## src/rtl/button_bank.sv

```systemverilog
// rtl/button_bank.sv - N-channel push-button synchroniser, debouncer and press/long/repeat classifier
`timescale 1ns/1ps
module button_bank #(
    parameter int NUM_BUTTONS       = 4,
    parameter int DEBOUNCE_CYCLES   = 500000,
    parameter int LONG_PRESS_CYCLES = 50000000,
    parameter int REPEAT_CYCLES     = 10000000,
    parameter bit REPEAT_EN         = 1'b1
) (
    input  logic                   clk,
    input  logic                   reset_b,
    input  logic                   enable,
    input  logic [NUM_BUTTONS-1:0] btn_raw,
    output logic [NUM_BUTTONS-1:0] btn_level,
    output logic [NUM_BUTTONS-1:0] btn_press,
    output logic [NUM_BUTTONS-1:0] btn_release,
    output logic [NUM_BUTTONS-1:0] btn_long,
    output logic [NUM_BUTTONS-1:0] btn_repeat,
    output logic                   any_press
);
    localparam int DCW  = $clog2(DEBOUNCE_CYCLES);
    localparam int HMAX = (LONG_PRESS_CYCLES > REPEAT_CYCLES) ? LONG_PRESS_CYCLES : REPEAT_CYCLES;
    localparam int HCW  = $clog2(HMAX);

    typedef enum logic [1:0] {IDLE, DB_PRESS, HELD, DB_RELEASE} state_t;

    for (genvar i = 0; i < NUM_BUTTONS; i++) begin : g_ch
        logic           sync1_q, sync2_q;
        state_t         state_q, state_d;
        logic [DCW-1:0] dcnt_q, dcnt_d;
        logic [HCW-1:0] hcnt_q, hcnt_d;
        logic           long_done_q, long_done_d;
        logic           level_q, level_d;
        logic           press_q, press_d;
        logic           release_q, release_d;
        logic           long_q, long_d;
        logic           repeat_q, repeat_d;

        always_comb begin
            state_d     = state_q;
            dcnt_d      = dcnt_q;
            hcnt_d      = hcnt_q;
            long_done_d = long_done_q;
            level_d     = level_q;
            press_d     = 1'b0;
            release_d   = 1'b0;
            long_d      = 1'b0;
            repeat_d    = 1'b0;
            if (!enable) begin
                state_d     = IDLE;
                dcnt_d      = '0;
                hcnt_d      = '0;
                long_done_d = 1'b0;
                level_d     = 1'b0;
            end else begin
                case (state_q)
                    IDLE: begin
                        if (sync2_q) begin
                            state_d = DB_PRESS;
                            dcnt_d  = '0;
                        end
                    end
                    DB_PRESS: begin
                        if (!sync2_q) begin
                            state_d = IDLE;
                        end else if (dcnt_q == DCW'(DEBOUNCE_CYCLES - 1)) begin
                            state_d     = HELD;
                            level_d     = 1'b1;
                            press_d     = 1'b1;
                            hcnt_d      = '0;
                            long_done_d = 1'b0;
                        end else begin
                            dcnt_d = dcnt_q + DCW'(1);
                        end
                    end
                    HELD: begin
                        // Hold timing still advances on the edge that leaves for DB_RELEASE.
                        hcnt_d = hcnt_q + HCW'(1);
                        if (!long_done_q) begin
                            if (hcnt_q == HCW'(LONG_PRESS_CYCLES - 1)) begin
                                long_d      = 1'b1;
                                long_done_d = 1'b1;
                                hcnt_d      = '0;
                            end
                        end else if (REPEAT_EN) begin
                            if (hcnt_q == HCW'(REPEAT_CYCLES - 1)) begin
                                repeat_d = 1'b1;
                                hcnt_d   = '0;
                            end
                        end else begin
                            hcnt_d = hcnt_q;
                        end
                        if (!sync2_q) begin
                            state_d = DB_RELEASE;
                            dcnt_d  = '0;
                        end
                    end
                    DB_RELEASE: begin
                        if (sync2_q) begin
                            state_d = HELD;
                        end else if (dcnt_q == DCW'(DEBOUNCE_CYCLES - 1)) begin
                            state_d   = IDLE;
                            level_d   = 1'b0;
                            release_d = 1'b1;
                        end else begin
                            dcnt_d = dcnt_q + DCW'(1);
                        end
                    end
                    default: state_d = IDLE;
                endcase
            end
        end

        always_ff @(posedge clk or negedge reset_b) begin
            if (!reset_b) begin
                sync1_q     <= 1'b0;
                sync2_q     <= 1'b0;
                state_q     <= IDLE;
                dcnt_q      <= '0;
                hcnt_q      <= '0;
                long_done_q <= 1'b0;
                level_q     <= 1'b0;
                press_q     <= 1'b0;
                release_q   <= 1'b0;
                long_q      <= 1'b0;
                repeat_q    <= 1'b0;
            end else begin
                sync1_q     <= btn_raw[i];
                sync2_q     <= sync1_q;
                state_q     <= state_d;
                dcnt_q      <= dcnt_d;
                hcnt_q      <= hcnt_d;
                long_done_q <= long_done_d;
                level_q     <= level_d;
                press_q     <= press_d;
                release_q   <= release_d;
                long_q      <= long_d;
                repeat_q    <= repeat_d;
            end
        end

        assign btn_level[i]   = level_q;
        assign btn_press[i]   = press_q;
        assign btn_release[i] = release_q;
        assign btn_long[i]    = long_q;
        assign btn_repeat[i]  = repeat_q;
    end

    logic any_press_q, any_press_d;

    always_comb begin
        any_press_d = enable && (|btn_press);
    end

    always_ff @(posedge clk or negedge reset_b) begin
        if (!reset_b) begin
            any_press_q <= 1'b0;
        end else begin
            any_press_q <= any_press_d;
        end
    end

    assign any_press = any_press_q;
endmodule

```

## config.mk

```make
export PLATFORM = ihp-sg13g2
export DESIGN_NAME = button_bank
export DESIGN_NICKNAME = d
export VERILOG_FILES = /design/src/rtl/button_bank.sv
export SDC_FILE = /design/constraint.sdc
export NUM_CORES = 1
export LEC_CHECK = 0
export ABC_AREA = 1
export BUFFER_PORTS_ARGS = -buffer_cell sg13g2_buf_4
export CORE_MARGIN = 35
export CORE_UTILIZATION = 50
export CTS_BUF_LIST = sg13g2_buf_4
export DETAILED_ROUTE_END_ITERATION = 12
export PLACE_DENSITY = 0.68
export SKIP_LAST_GASP = 1
export SLEW_MARGIN = 20
export SYNTH_ARGS = -nofsm -noshare
export SYNTH_HDL_FRONTEND = slang
export SYNTH_SLANG_ARGS = --single-unit
```

## constraint.sdc

```tcl
create_clock -name clk -period 3.05 [get_ports clk]
set_clock_uncertainty 0.05 [all_clocks]
set_input_delay 0.305 -clock clk [delete_from_list [all_inputs] [get_ports clk]]
set_output_delay 0.305 -clock clk [all_outputs]
set_load 0.05 [all_outputs]
```

==> results.py, run 1 <==
metrics = {
    "finish": {
        "stdcell_area_sq_mm": 0.02203,
        "post-route-util_pct": 54.16,
        "areaGrowthSynthToFinish_pct": 6.593,
        "nets": 1517,
        "num_antenna_cells": 0,
        "layout-drive-gt1-share_pct": 10.12,
        "n_fill_cell": 2346,
    },
    "placed_design": {
        "place_area_sq_mm": 0.02113,
        "dp_hpwl_um": 25420,
        "port_buffers": 27,
        "dp_slack_ns": 1.061,
        "gp_congestion": 0.4871,
    },
    "global_routing": {
        "first_global_vias": 9376,
        "grt_overflow": 0,
        "antenna_found_initial": 0,
        "grt_pass1_wl_um": 55020,
        "globalRouteTotalUtil_pct": 5.937,
        "grt_max_degree": 9,
    },
    "logic_synthesis": {
        "synth_flop_cell": "dfrbpq_1",
        "synth.largest_area_cell": "dfrbpq_1",
        "yosys_warnings": 1,
        "netlist.area_leader.share_pct": 52.38,
        "ys_seq_area_share_pct": 52.38,
        "synth.area.top_cells": "dfrbpq_1 52%, nor2_1 7.8%, inv_1 5.5%",
        "syn_area_sq_mm": 0.02067,
        "synth_nets": 1421,
        "syn-instance-count": 1414,
        "synth_area_per_cell_sq_um": 14.62,
        "synth_cell_type_count": 31,
        "synthTopCellsByCount": "221 x dfrbpq_1, 221 x nor2_1, 210 x inv_1",
        "synth-seq-cells": 221,
    },
    "drt": {
        "initialDrtViolationCount": 439,
        "routedWlPerCell_um": 21.78,
        "vias": 9235,
        "dr.pass1.iters": 5,
        "ant_nets": 0,
        "totalWireLength_um": 33350,
        "viasPerCell": 6.032,
        "drc": 0,
    },
    "setup_path": {
        "crit_fanout": 8,
        "endpoint_kind": "flip-flop",
        "r2r_slack_ns": 1.12,
        "crit_path_start_kind": "flip-flop",
        "r2r-end": "g_ch[3].hcnt_q[18]",
        "reg2reg_depth": 12,
        "critPathArrivalTime_ns": 2.13,
        "crit_type": "flip-flop to flip-flop",
        "required_ns": 3.25,
        "r2r-start": "g_ch[3].dcnt_q[1]",
    },
    "die": {
        "taps": 0,
        "ios": 28,
        "die_w_um": 273.3,
        "rows": 53,
        "start_util_pct": 50.81,
        "die_area_sq_mm": 0.07470,
        "die_y_um": 273.3,
        "core_area_sq_mm": 0.04068,
    },
    "timing": {
        "worstMarginPinSlew_ns": 0.3807,
        "max_freq_mhz": 518.8,
        "hold_violations": 0,
        "setup_tns_ns": 0,
        "rsz0062_at_grt": "false",
        "finalMaxSlewViolations": 0,
        "fanout_violations": 0,
        "relSlewSlack_pct": 84.82,
        "finalWorstSetupSlack_ns": 1.122,
        "setup_viol": 0,
        "post-route-period-util_pct": 63.20,
        "min_period_ns": 1.928,
    },
    "clocking": {
        "numCtsBuffers": 48,
        "cts_resized": 0,
        "clkTransAtPathRegs_ns": 0.05,
        "clkLatencyLatePin_ns": 0.39,
        "cts_max_level": 3,
        "cts_tree": "done",
        "clockBufferDepth": 3,
        "root_buffer": "buf_4",
        "cts_sinks": 221,
    },
    "power": {
        "leakagePower_nw": 1233,
        "ir_drop_v": 0.003338,
        "power.density_mw_per_mm2": 264.9,
    },
    "outcome": {
        "status": "finished clean",
    },
    "flow_run": {
        "cap_violations": 0,
    },
    "min_path": {
        "hp-class": "input pin to async pin",
    },
}
==> cells in the final DEF, fill, tap and decap left out, drive strengths merged, types with 7 or more instances in the layout <==
master | netlist | final
inv | 222 | 244
nor2 | 240 | 240
dfrbpq | 221 | 221
nand2 | 164 | 164
buf | 44 | 135
nor3 | 129 | 129
o21ai | 75 | 75
nand3 | 72 | 72
a21oi | 69 | 69
nor2b | 38 | 38
nand4 | 34 | 34
nor4 | 30 | 30
nand2b | 17 | 17
and2 | 13 | 13
and3 | 10 | 10
nand3b | 9 | 9
a21o | 8 | 8
a22oi | 7 | 7
==> worst max path at each step <==
| stage | slack (ns) | depth (start not counted) | from | endpoint |
|---|---|---|---|---|
| after CTS | 1.15 | 12 | g_ch[3].dcnt_q[1] | g_ch[3].hcnt_q[18] |
| after global routing | 0.90 | 12 | g_ch[3].dcnt_q[1] | g_ch[3].hcnt_q[18] |
| final | 1.12 | 12 | g_ch[3].dcnt_q[1] | g_ch[3].hcnt_q[18] |
| after floorplan | 1.60 | 12 | g_ch[1].hcnt_q[1] | g_ch[1].hcnt_q[25] |
| after global placement | 1.12 | 12 | enable | g_ch[2].hcnt_q[4] |
| after detailed placement | 1.06 | 12 | enable | g_ch[2].hcnt_q[4] |
==> through the flow <==
stage          cells  total power, mW  hold slack, ns
6_report        1531            5.835          0.1090
5_1_grt         1531            6.044         0.06872
4_1_cts         1531            5.865         0.09850
3_5_place_dp    1456            4.566          0.1354
3_3_place_gp    1456            4.558          0.1345
2_1_floorplan   1414            4.406          0.1336
==> critical path, stage by stage (launching register included) <==
cell	delay [ns]
dfrbpq_1	0.21
nand3_1	0.12
nor2b_2	0.10
nand3_1	0.12
o21ai_1	0.18
nand2_1	0.12
nand2_1	0.06
o21ai_1	0.19
inv_2	0.09
buf_1	0.18
nand4_1	0.19
xnor2_1	0.13
nor2_1	0.05
==> routing by layer <==
metal	vias up	routed length, um	global-route usage, %
Metal5	-	0	0
Metal4	0	478	0
Metal3	109	15010	9.735
Metal2	4132	17870	14.47
Metal1	4994	-	-
==> repair_timing <==
| action | 4_1_cts | 5_1_grt |
|---|---|---|
| setup buffers | 0 | 0 |
| hold buffers | 4 | 0 |
| hold endpoints to repair | 4 | 0 |
| setup endpoints to repair | 0 | 0 |
==> report_power, final <==
group	internal, mW	switching (mW)	total (mW)
Clock	0.615	0.704	1.32
Sequential	4.02	0.0362	4.06
Combinational	0.118	0.337	0.455
==> final cells by class <==
| class | instances | area, sq um | area share [%] |
|---|---|---|---|
| inverters | 222 | 1234 | 5.600 |
| clock buffers | 49 | 711.2 | 3.228 |
| flip-flops and latches | 221 | 10830 | 49.14 |
| repair buffers | 90 | 894.5 | 4.060 |
| clock inverters | 22 | 128.8 | 0.5847 |
| multi-input cells | 927 | 8237 | 37.39 |
==> logic make-up after synthesis <==
family | count (synthesis) | synth area share, %
buffers and inverters | 266 | 7.769
DFF | 221 | 52.38
AOI/OAI and AO/OA | 165 | 7.601
and+or+nand+nor | 758 | 31.97
xor gates and xnor gates | 4 | 0.2809
==> sequential cells by signal, summed over array words and instances (netlist names) <==
register / flops
any_press: 1
g_ch.dcnt_q: 76
g_ch.hcnt_q: 104
g_ch.level_q: 4
g_ch.long_done_q: 4
g_ch.long_q: 4
g_ch.press_q: 4
g_ch.release_q: 4
g_ch.repeat_q: 4
g_ch.state_q: 8
g_ch.sync1_q: 4
g_ch.sync2_q: 4
Power figures use the tool's default switching activity.
==> run 2: changes to the inputs <==
==> constraint.sdc (replaced) <==
create_clock -name clk -period 1.8 [get_ports clk]
set_clock_uncertainty 0.05 [all_clocks]
set_input_delay 0.18 -clock clk [delete_from_list [all_inputs] [get_ports clk]]
set_output_delay 0.18 -clock clk [all_outputs]
set_load 0.05 [all_outputs]
==> run 2 against run 1 <==
  * Via count increased by 1.8%
  * Count of clock-buffer cells in the layout unchanged
  * Sequential cell count did not move
  * Sequential share of layout area decreased by 0.88 points
  * Global-route usage is 0.099 points lower
  * Non-clock buffer count rose by 41
  * Die area unchanged
  * Power rose by 70%
  * First-iteration DRC count fell by 0.46%
  * Critical path type unchanged
  * Fmax up 14%
  * Critical path depth is 1 higher
==> results.py, run 2 (synthesis results as in run 1) <==
metrics = {
    "power": {
        "p_total_mw": 9.947,
        "pwr-share-clk_pct": 22.7,
        "ir_drop_v": 0.01138,
        "p_int_mw": 8.110,
        "pwr-share-comb_pct": 8.1,
        "leakagePower_nw": 1222,
        "power.switching_mw": 1.835,
        "seqPwrFrac_pct": 69.2,
        "swShare_pct": 18.45,
        "power.density_mw_per_mm2": 443.4,
    },
    "finish": {
        "n_fill_cell": 2276,
        "layout-drive-gt1-share_pct": 11.04,
        "fin_cells": 1576,
        "largest_reg_flops": 104,
        "multi_input_area_sq_mm": 0.008248,
        "mostFrequentLayoutCells": "225 x inv_1, 221 x nor2_1, 221 x dfrbpq_1, 148 x nand2_1, 117 x nor3_1",
        "nets": 1559,
        "num_antenna_cells": 0,
        "top_regs": "g_ch.hcnt_q: 104 flops, g_ch.dcnt_q: 76 flops, g_ch.state_q: 8 flops",
        "areaGrowthSynthToFinish_pct": 8.532,
        "largest-register": "g_ch.hcnt_q",
        "stdcell_area_sq_mm": 0.02243,
        "regArea_sq_mm": 0.01083,
        "layout_commonest_cell": "inv_1",
        "post-route-util_pct": 55.15,
    },
    "timing": {
        "hold_violations": 0,
        "fanout_violations": 0,
        "setup_viol": 0,
        "max_freq_mhz": 591.9,
        "finalWorstSetupSlack_ns": 0.1105,
        "post-route-period-util_pct": 93.86,
        "worstMarginPinSlew_ns": 0.3227,
        "relSlewSlack_pct": 87.13,
        "whs_ns": 0.04584,
        "finalMaxSlewViolations": 0,
        "min_period_ns": 1.690,
        "setup_tns_ns": 0,
    },
    "flow_run": {
        "cap_violations": 0,
    },
    "die": {
        "die_w_um": 273.3,
        "core_area_sq_mm": 0.04068,
        "ios": 28,
        "start_util_pct": 50.81,
        "die_y_um": 273.3,
        "rows": 53,
        "die_area_sq_mm": 0.07470,
        "taps": 0,
    },
    "drt": {
        "drc": 0,
        "routedWlPerCell_um": 20.83,
        "dr.pass1.iters": 4,
        "vias": 9405,
        "initialDrtViolationCount": 437,
        "totalWireLength_um": 32830,
        "viasPerCell": 5.968,
        "ant_nets": 0,
    },
    "clocking": {
        "clkLatencyLatePin_ns": 0.38,
        "clkTransAtPathRegs_ns": 0.05,
        "clockBufferDepth": 3,
        "cts_sinks": 221,
        "root_buffer": "buf_4",
        "numCtsBuffers": 49,
        "cts_tree": "done",
        "cts_max_level": 3,
    },
    "min_path": {
        "holdPathStages": 3,
        "hp-class": "input pin to flip-flop",
    },
    "outcome": {
        "status": "finished clean",
    },
    "setup_path": {
        "required_ns": 2.00,
        "crit_path_start_kind": "flip-flop",
        "crit_type": "flip-flop to flip-flop",
        "r2r_slack_ns": 0.11,
        "reg2reg_depth": 13,
        "crit_fanout": 5,
        "critPathArrivalTime_ns": 1.89,
        "endpoint_kind": "flip-flop",
    },
    "global_routing": {
        "grt_overflow": 0,
        "globalRouteTotalUtil_pct": 5.838,
        "first_global_vias": 9477,
        "antenna_found_initial": 0,
        "grt_pass1_wl_um": 54380,
        "grt_max_degree": 9,
    },
    "placed_design": {
        "place_area_sq_mm": 0.02136,
        "gp_congestion": 0.4927,
        "dp_cells": 1484,
        "dp_slack_ns": 0.1175,
        "dp_hpwl_um": 25040,
        "port_buffers": 27,
    },
}
-- run 2: cell count changes in the layout (fill, tap and decap cells not counted) --
cell,before,now
inv_2,16,20
inv_4,1,3
buf_1,57,86
buf_4,77,80
nor4_1,28,27
buf_2,1,9
buf_8,0,1
inv_1,227,225
nor4_2,2,3
-- run 2: per-layer routing --
metal | routed length (um) | track usage [%]
Metal2 | 17260 | 13.88
Metal4 | 575 | 0.01736
Metal5 | 0 | 0
Metal3 | 14990 | 9.836
-- run 2: what timing repair did --
action | in CTS | in global routing
setup buffers | 0 | 13
hold buffers | 4 | 0
hold endpoints to repair | 4 | 0
resized for setup | 0 | 3
endpoints found under the setup margin | 0 | 26
-- run 2: final timing paths --
check | end | start
min reg2reg | g_ch[2].sync2_q | g_ch[2].sync1_q
min in group asynchronous | g_ch[0].hcnt_q[5] | reset_b
max | g_ch[3].hcnt_q[13] | g_ch[3].dcnt_q[0]
max reg2reg | g_ch[3].hcnt_q[13] | g_ch[3].dcnt_q[0]
min | g_ch[1].press_q | enable
max in group asynchronous | g_ch[1].dcnt_q[9] | reset_b
-- run 2: area by class of cell --
class	instances	share of cell area (%)
flip-flops and latches	221	48.26
multi-input cells	927	36.77
repair buffers	131	5.548
inverters	222	5.500
clock buffers	49	3.171
clock inverters	26	0.7522
-- run 2: worst max-delay path, cell delays in order (launching register included) --
cell      delay (ns)
dfrbpq_1        0.19
nand3_1         0.12
nor2b_2         0.10
nand3_1         0.12
o21ai_1         0.18
nand2_1         0.12
nand2_1         0.06
o21ai_1         0.13
buf_1           0.16
nor2_2          0.07
inv_1           0.06
o21ai_1         0.09
nand2_1         0.06
nor2_1          0.05
-- run 2: power groups by stage --
stage / clock [mW] / combinational, mW / sequential (mW)
2_1_floorplan: 0 / 0.511 / 6.95
3_3_place_gp: 0 / 0.793 / 6.96
3_5_place_dp: 0 / 0.799 / 6.97
4_1_cts: 2.31 / 0.807 / 6.88
5_1_grt: 2.51 / 0.921 / 6.88
6_report: 2.26 / 0.809 / 6.88
==> run 3: changes to the inputs <==
--- a/config.mk
+++ b/config.mk
@@ -5,7 +5,6 @@
 export SDC_FILE = /design/constraint.sdc
 export NUM_CORES = 1
 export LEC_CHECK = 0
-export ABC_AREA = 1
 export BUFFER_PORTS_ARGS = -buffer_cell sg13g2_buf_4
 export CORE_MARGIN = 35
 export CORE_UTILIZATION = 50
==> constraint.sdc (replaced) <==
create_clock -name clk -period 2 [get_ports clk]
set_clock_uncertainty 0.05 [all_clocks]
set_input_delay 0.2 -clock clk [delete_from_list [all_inputs] [get_ports clk]]
set_output_delay 0.2 -clock clk [all_outputs]
set_load 0.05 [all_outputs]
==> run 3 against run 2 <==
  * Register-to-register slack better by 0.16 ns
  * Routed wire length increased by 12%
  * Hold slack gained 0.099 ns
  * Clock power decreased by 10%
  * Setup slack better by 0.16 ns
  * Synthesized cell count rose by 4.2%
  * Critical endpoint is now g_ch[0].hcnt_q[21]
==> results.py, run 3 <==
metrics = {
    "finish": {
        "num_antenna_cells": 0,
        "n_fill_cell": 2478,
        "layout-drive-gt1-share_pct": 7.208,
        "layout_commonest_cell": "dfrbpq_1",
        "nets": 1525,
        "top_regs": "g_ch.hcnt_q: 104 flops, g_ch.dcnt_q: 76 flops, g_ch.state_q: 8 flops",
        "largest-register": "g_ch.hcnt_q",
        "fin_cells": 1540,
        "areaGrowthSynthToFinish_pct": 3.693,
        "post-route-util_pct": 53.35,
        "mostFrequentLayoutCells": "221 x dfrbpq_1, 133 x nor2_1, 131 x o21ai_1, 100 x buf_1, 98 x nand2_1",
        "largest_reg_flops": 104,
        "stdcell_area_sq_mm": 0.02364,
    },
    "drt": {
        "drt-metal2-wl_um": 19590,
        "drc": 0,
        "vias": 10270,
        "wl_metal4_um": 965,
        "wl_metal3_um": 16290,
        "routedWlPerCell_um": 23.92,
        "initialDrtViolationCount": 466,
        "totalWireLength_um": 36840,
        "viasPerCell": 6.670,
        "highest_layer": "Metal4",
        "dr.pass1.iters": 5,
        "ant_nets": 0,
    },
    "clocking": {
        "numCtsBuffers": 49,
        "cts_setup_buffers": 0,
        "clockBufferDepth": 3,
        "ctsHoldBuffers": 5,
        "root_buffer": "buf_4",
        "cts_resized": 0,
        "clkTransAtPathRegs_ns": 0.05,
        "clkLatencyLatePin_ns": 0.39,
        "cts_sinks": 221,
        "cts_max_level": 3,
        "cts_tree": "done",
    },
    "power": {
        "swShare_pct": 15.29,
        "leakagePower_nw": 1383,
        "pwr-share-comb_pct": 2.8,
        "p_int_mw": 6.993,
        "seqPwrFrac_pct": 72.6,
        "power.switching_mw": 1.263,
        "ir_drop_v": 0.004906,
        "pwr-share-clk_pct": 24.6,
        "power.density_mw_per_mm2": 349.3,
    },
    "setup_path": {
        "crit_fanout": 8,
        "endpoint_kind": "flip-flop",
        "crit_path_start_kind": "flip-flop",
        "reg2reg_depth": 7,
        "r2r-end": "g_ch[0].hcnt_q[21]",
        "crit_end": "g_ch[0].hcnt_q[21]",
        "crit_type": "flip-flop to flip-flop",
        "cp-startpoint": "g_ch[0].dcnt_q[11]",
        "required_ns": 2.21,
        "critPathArrivalTime_ns": 1.93,
        "r2r_slack_ns": 0.27,
        "r2r-start": "g_ch[0].dcnt_q[11]",
    },
    "logic_synthesis": {
        "yosys_warnings": 1,
        "synth-seq-cells": 221,
        "synth_area_per_cell_sq_um": 15.47,
        "synthTopCellsByCount": "221 x dfrbpq_1, 133 x nor2_1, 131 x o21ai_1",
        "syn_area_sq_mm": 0.02280,
        "synth_cell_type_count": 35,
        "synth_most_common_cell": "dfrbpq_1",
        "synth.largest_area_cell": "dfrbpq_1",
        "ys_seq_area_share_pct": 47.49,
        "synth_flop_cell": "dfrbpq_1",
        "netlist.area_leader.share_pct": 47.49,
        "synth_nets": 1481,
        "syn-instance-count": 1474,
        "synth.area.top_cells": "dfrbpq_1 47%, o21ai_1 5.2%, nor2_1 4.2%",
    },
    "global_routing": {
        "antenna_found_initial": 0,
        "grt_overflow": 0,
        "first_global_vias": 10220,
        "globalRouteTotalUtil_pct": 5.911,
        "grt_max_degree": 9,
        "grt_pass1_wl_um": 60580,
    },
    "min_path": {
        "min-delay-start": "g_ch[1].sync1_q",
        "hp-class": "flip-flop to flip-flop",
    },
    "flow_run": {
        "cap_violations": 0,
    },
    "die": {
        "die_area_sq_mm": 0.08039,
        "die_y_um": 283.5,
        "start_util_pct": 51.45,
        "die_w_um": 283.5,
        "core_area_sq_mm": 0.04431,
        "rows": 55,
        "taps": 0,
        "ios": 28,
    },
    "timing": {
        "post-route-period-util_pct": 86.34,
        "rsz0062_at_grt": "false",
        "min_period_ns": 1.727,
        "setup_tns_ns": 0,
        "hold_violations": 0,
        "setup_viol": 0,
        "finalMaxSlewViolations": 0,
        "fanout_violations": 0,
        "worstMarginPinSlew_ns": 0.4344,
        "max_freq_mhz": 579.1,
        "relSlewSlack_pct": 82.68,
    },
    "placed_design": {
        "dp_hpwl_um": 27310,
        "place_area_sq_mm": 0.02269,
        "gp_congestion": 0.4776,
        "dp_cells": 1462,
        "port_buffers": 27,
    },
    "outcome": {
        "status": "finished clean",
    },
}
[run 3: cell count changes in the layout (fill, tap and decap cells not counted), moves of 16 or more]
cell and delta:
inv_1 -135, nor2_1 -88, nor3_1 -57, o21ai_1 +56, nand2_1 -50, a21o_1 +41, nand4_1 +40, and2_1 +35
xnor2_1 +34, xor2_1 +33, and4_1 +25, a21oi_1 +21, nor2_2 -17, or2_1 +16
[run 3: kinds of logic after synthesis]
logic type / Yosys count / synth area share, %
AOI/OAI and AO/OA: 290 / 12.54
xor gates and xnor gates: 71 / 4.521
buffers and inverters: 222 / 7.529
DFF: 221 / 47.49
muxes: 6 / 0.4775
and+or+nand+nor: 664 / 27.44
[run 3: layer usage]
layer   vias up  GRT usage [%]
Metal1     5365              -
Metal2     4716          14.62
Metal3      191          9.468
Metal4        0        0.05774
Metal5        -              0
[run 3: worst min path at each step]
stage,to,slack (ns),cells after the start
6_report,g_ch[1].sync2_q,0.14,0
2_1_floorplan,g_ch[0].sync2_q,0.13,0
5_1_grt,g_ch[0].state_q[0],0.12,2
3_5_place_dp,g_ch[3].sync2_q,0.14,0
3_3_place_gp,g_ch[1].sync2_q,0.13,0
4_1_cts,g_ch[3].dcnt_q[12],0.13,2
[run 3: worst max-delay path: stages (launching register included)]
cell	delay (ns)
dfrbpq_1	0.22
nor4_1	0.18
and4_1	0.24
nand4_1	0.24
and2_1	0.23
buf_1	0.17
or4_1	0.23
o21ai_1	0.05
[run 3: cell type report]
| type | count | area (sq um) | share of cell area (%) |
|---|---|---|---|
| Clock inverter | 24 | 152.4 | 0.6447 |
| Clock buffer | 49 | 711.2 | 3.009 |
| Inverter | 74 | 402.8 | 1.704 |
| Timing Repair Buffer | 141 | 1292 | 5.465 |
| Sequential cell | 221 | 10830 | 45.80 |
| Multi-Input combinational cell | 1031 | 10260 | 43.38 |
[run 3: power groups by stage]
stage	combinational, mW	sequential (mW)	clock [mW]
after floorplan	0.128	6.06	0
after global placement	0.227	6.07	0
after detailed placement	0.231	6.07	0
after CTS	0.238	5.99	2.06
after global routing	0.263	5.99	2.24
final	0.235	5.99	2.03
[run 3: metrics by stage]
step | setup slack (ns) | power, mW | hold slack, ns
after floorplan | 0.5354 | 6.192 | 0.1336
after global placement | 0.3858 | 6.299 | 0.1349
after detailed placement | 0.3230 | 6.302 | 0.1356
after CTS | 0.2928 | 8.289 | 0.1309
after global routing | 0.1330 | 8.486 | 0.1153
final | 0.2732 | 8.257 | 0.1449
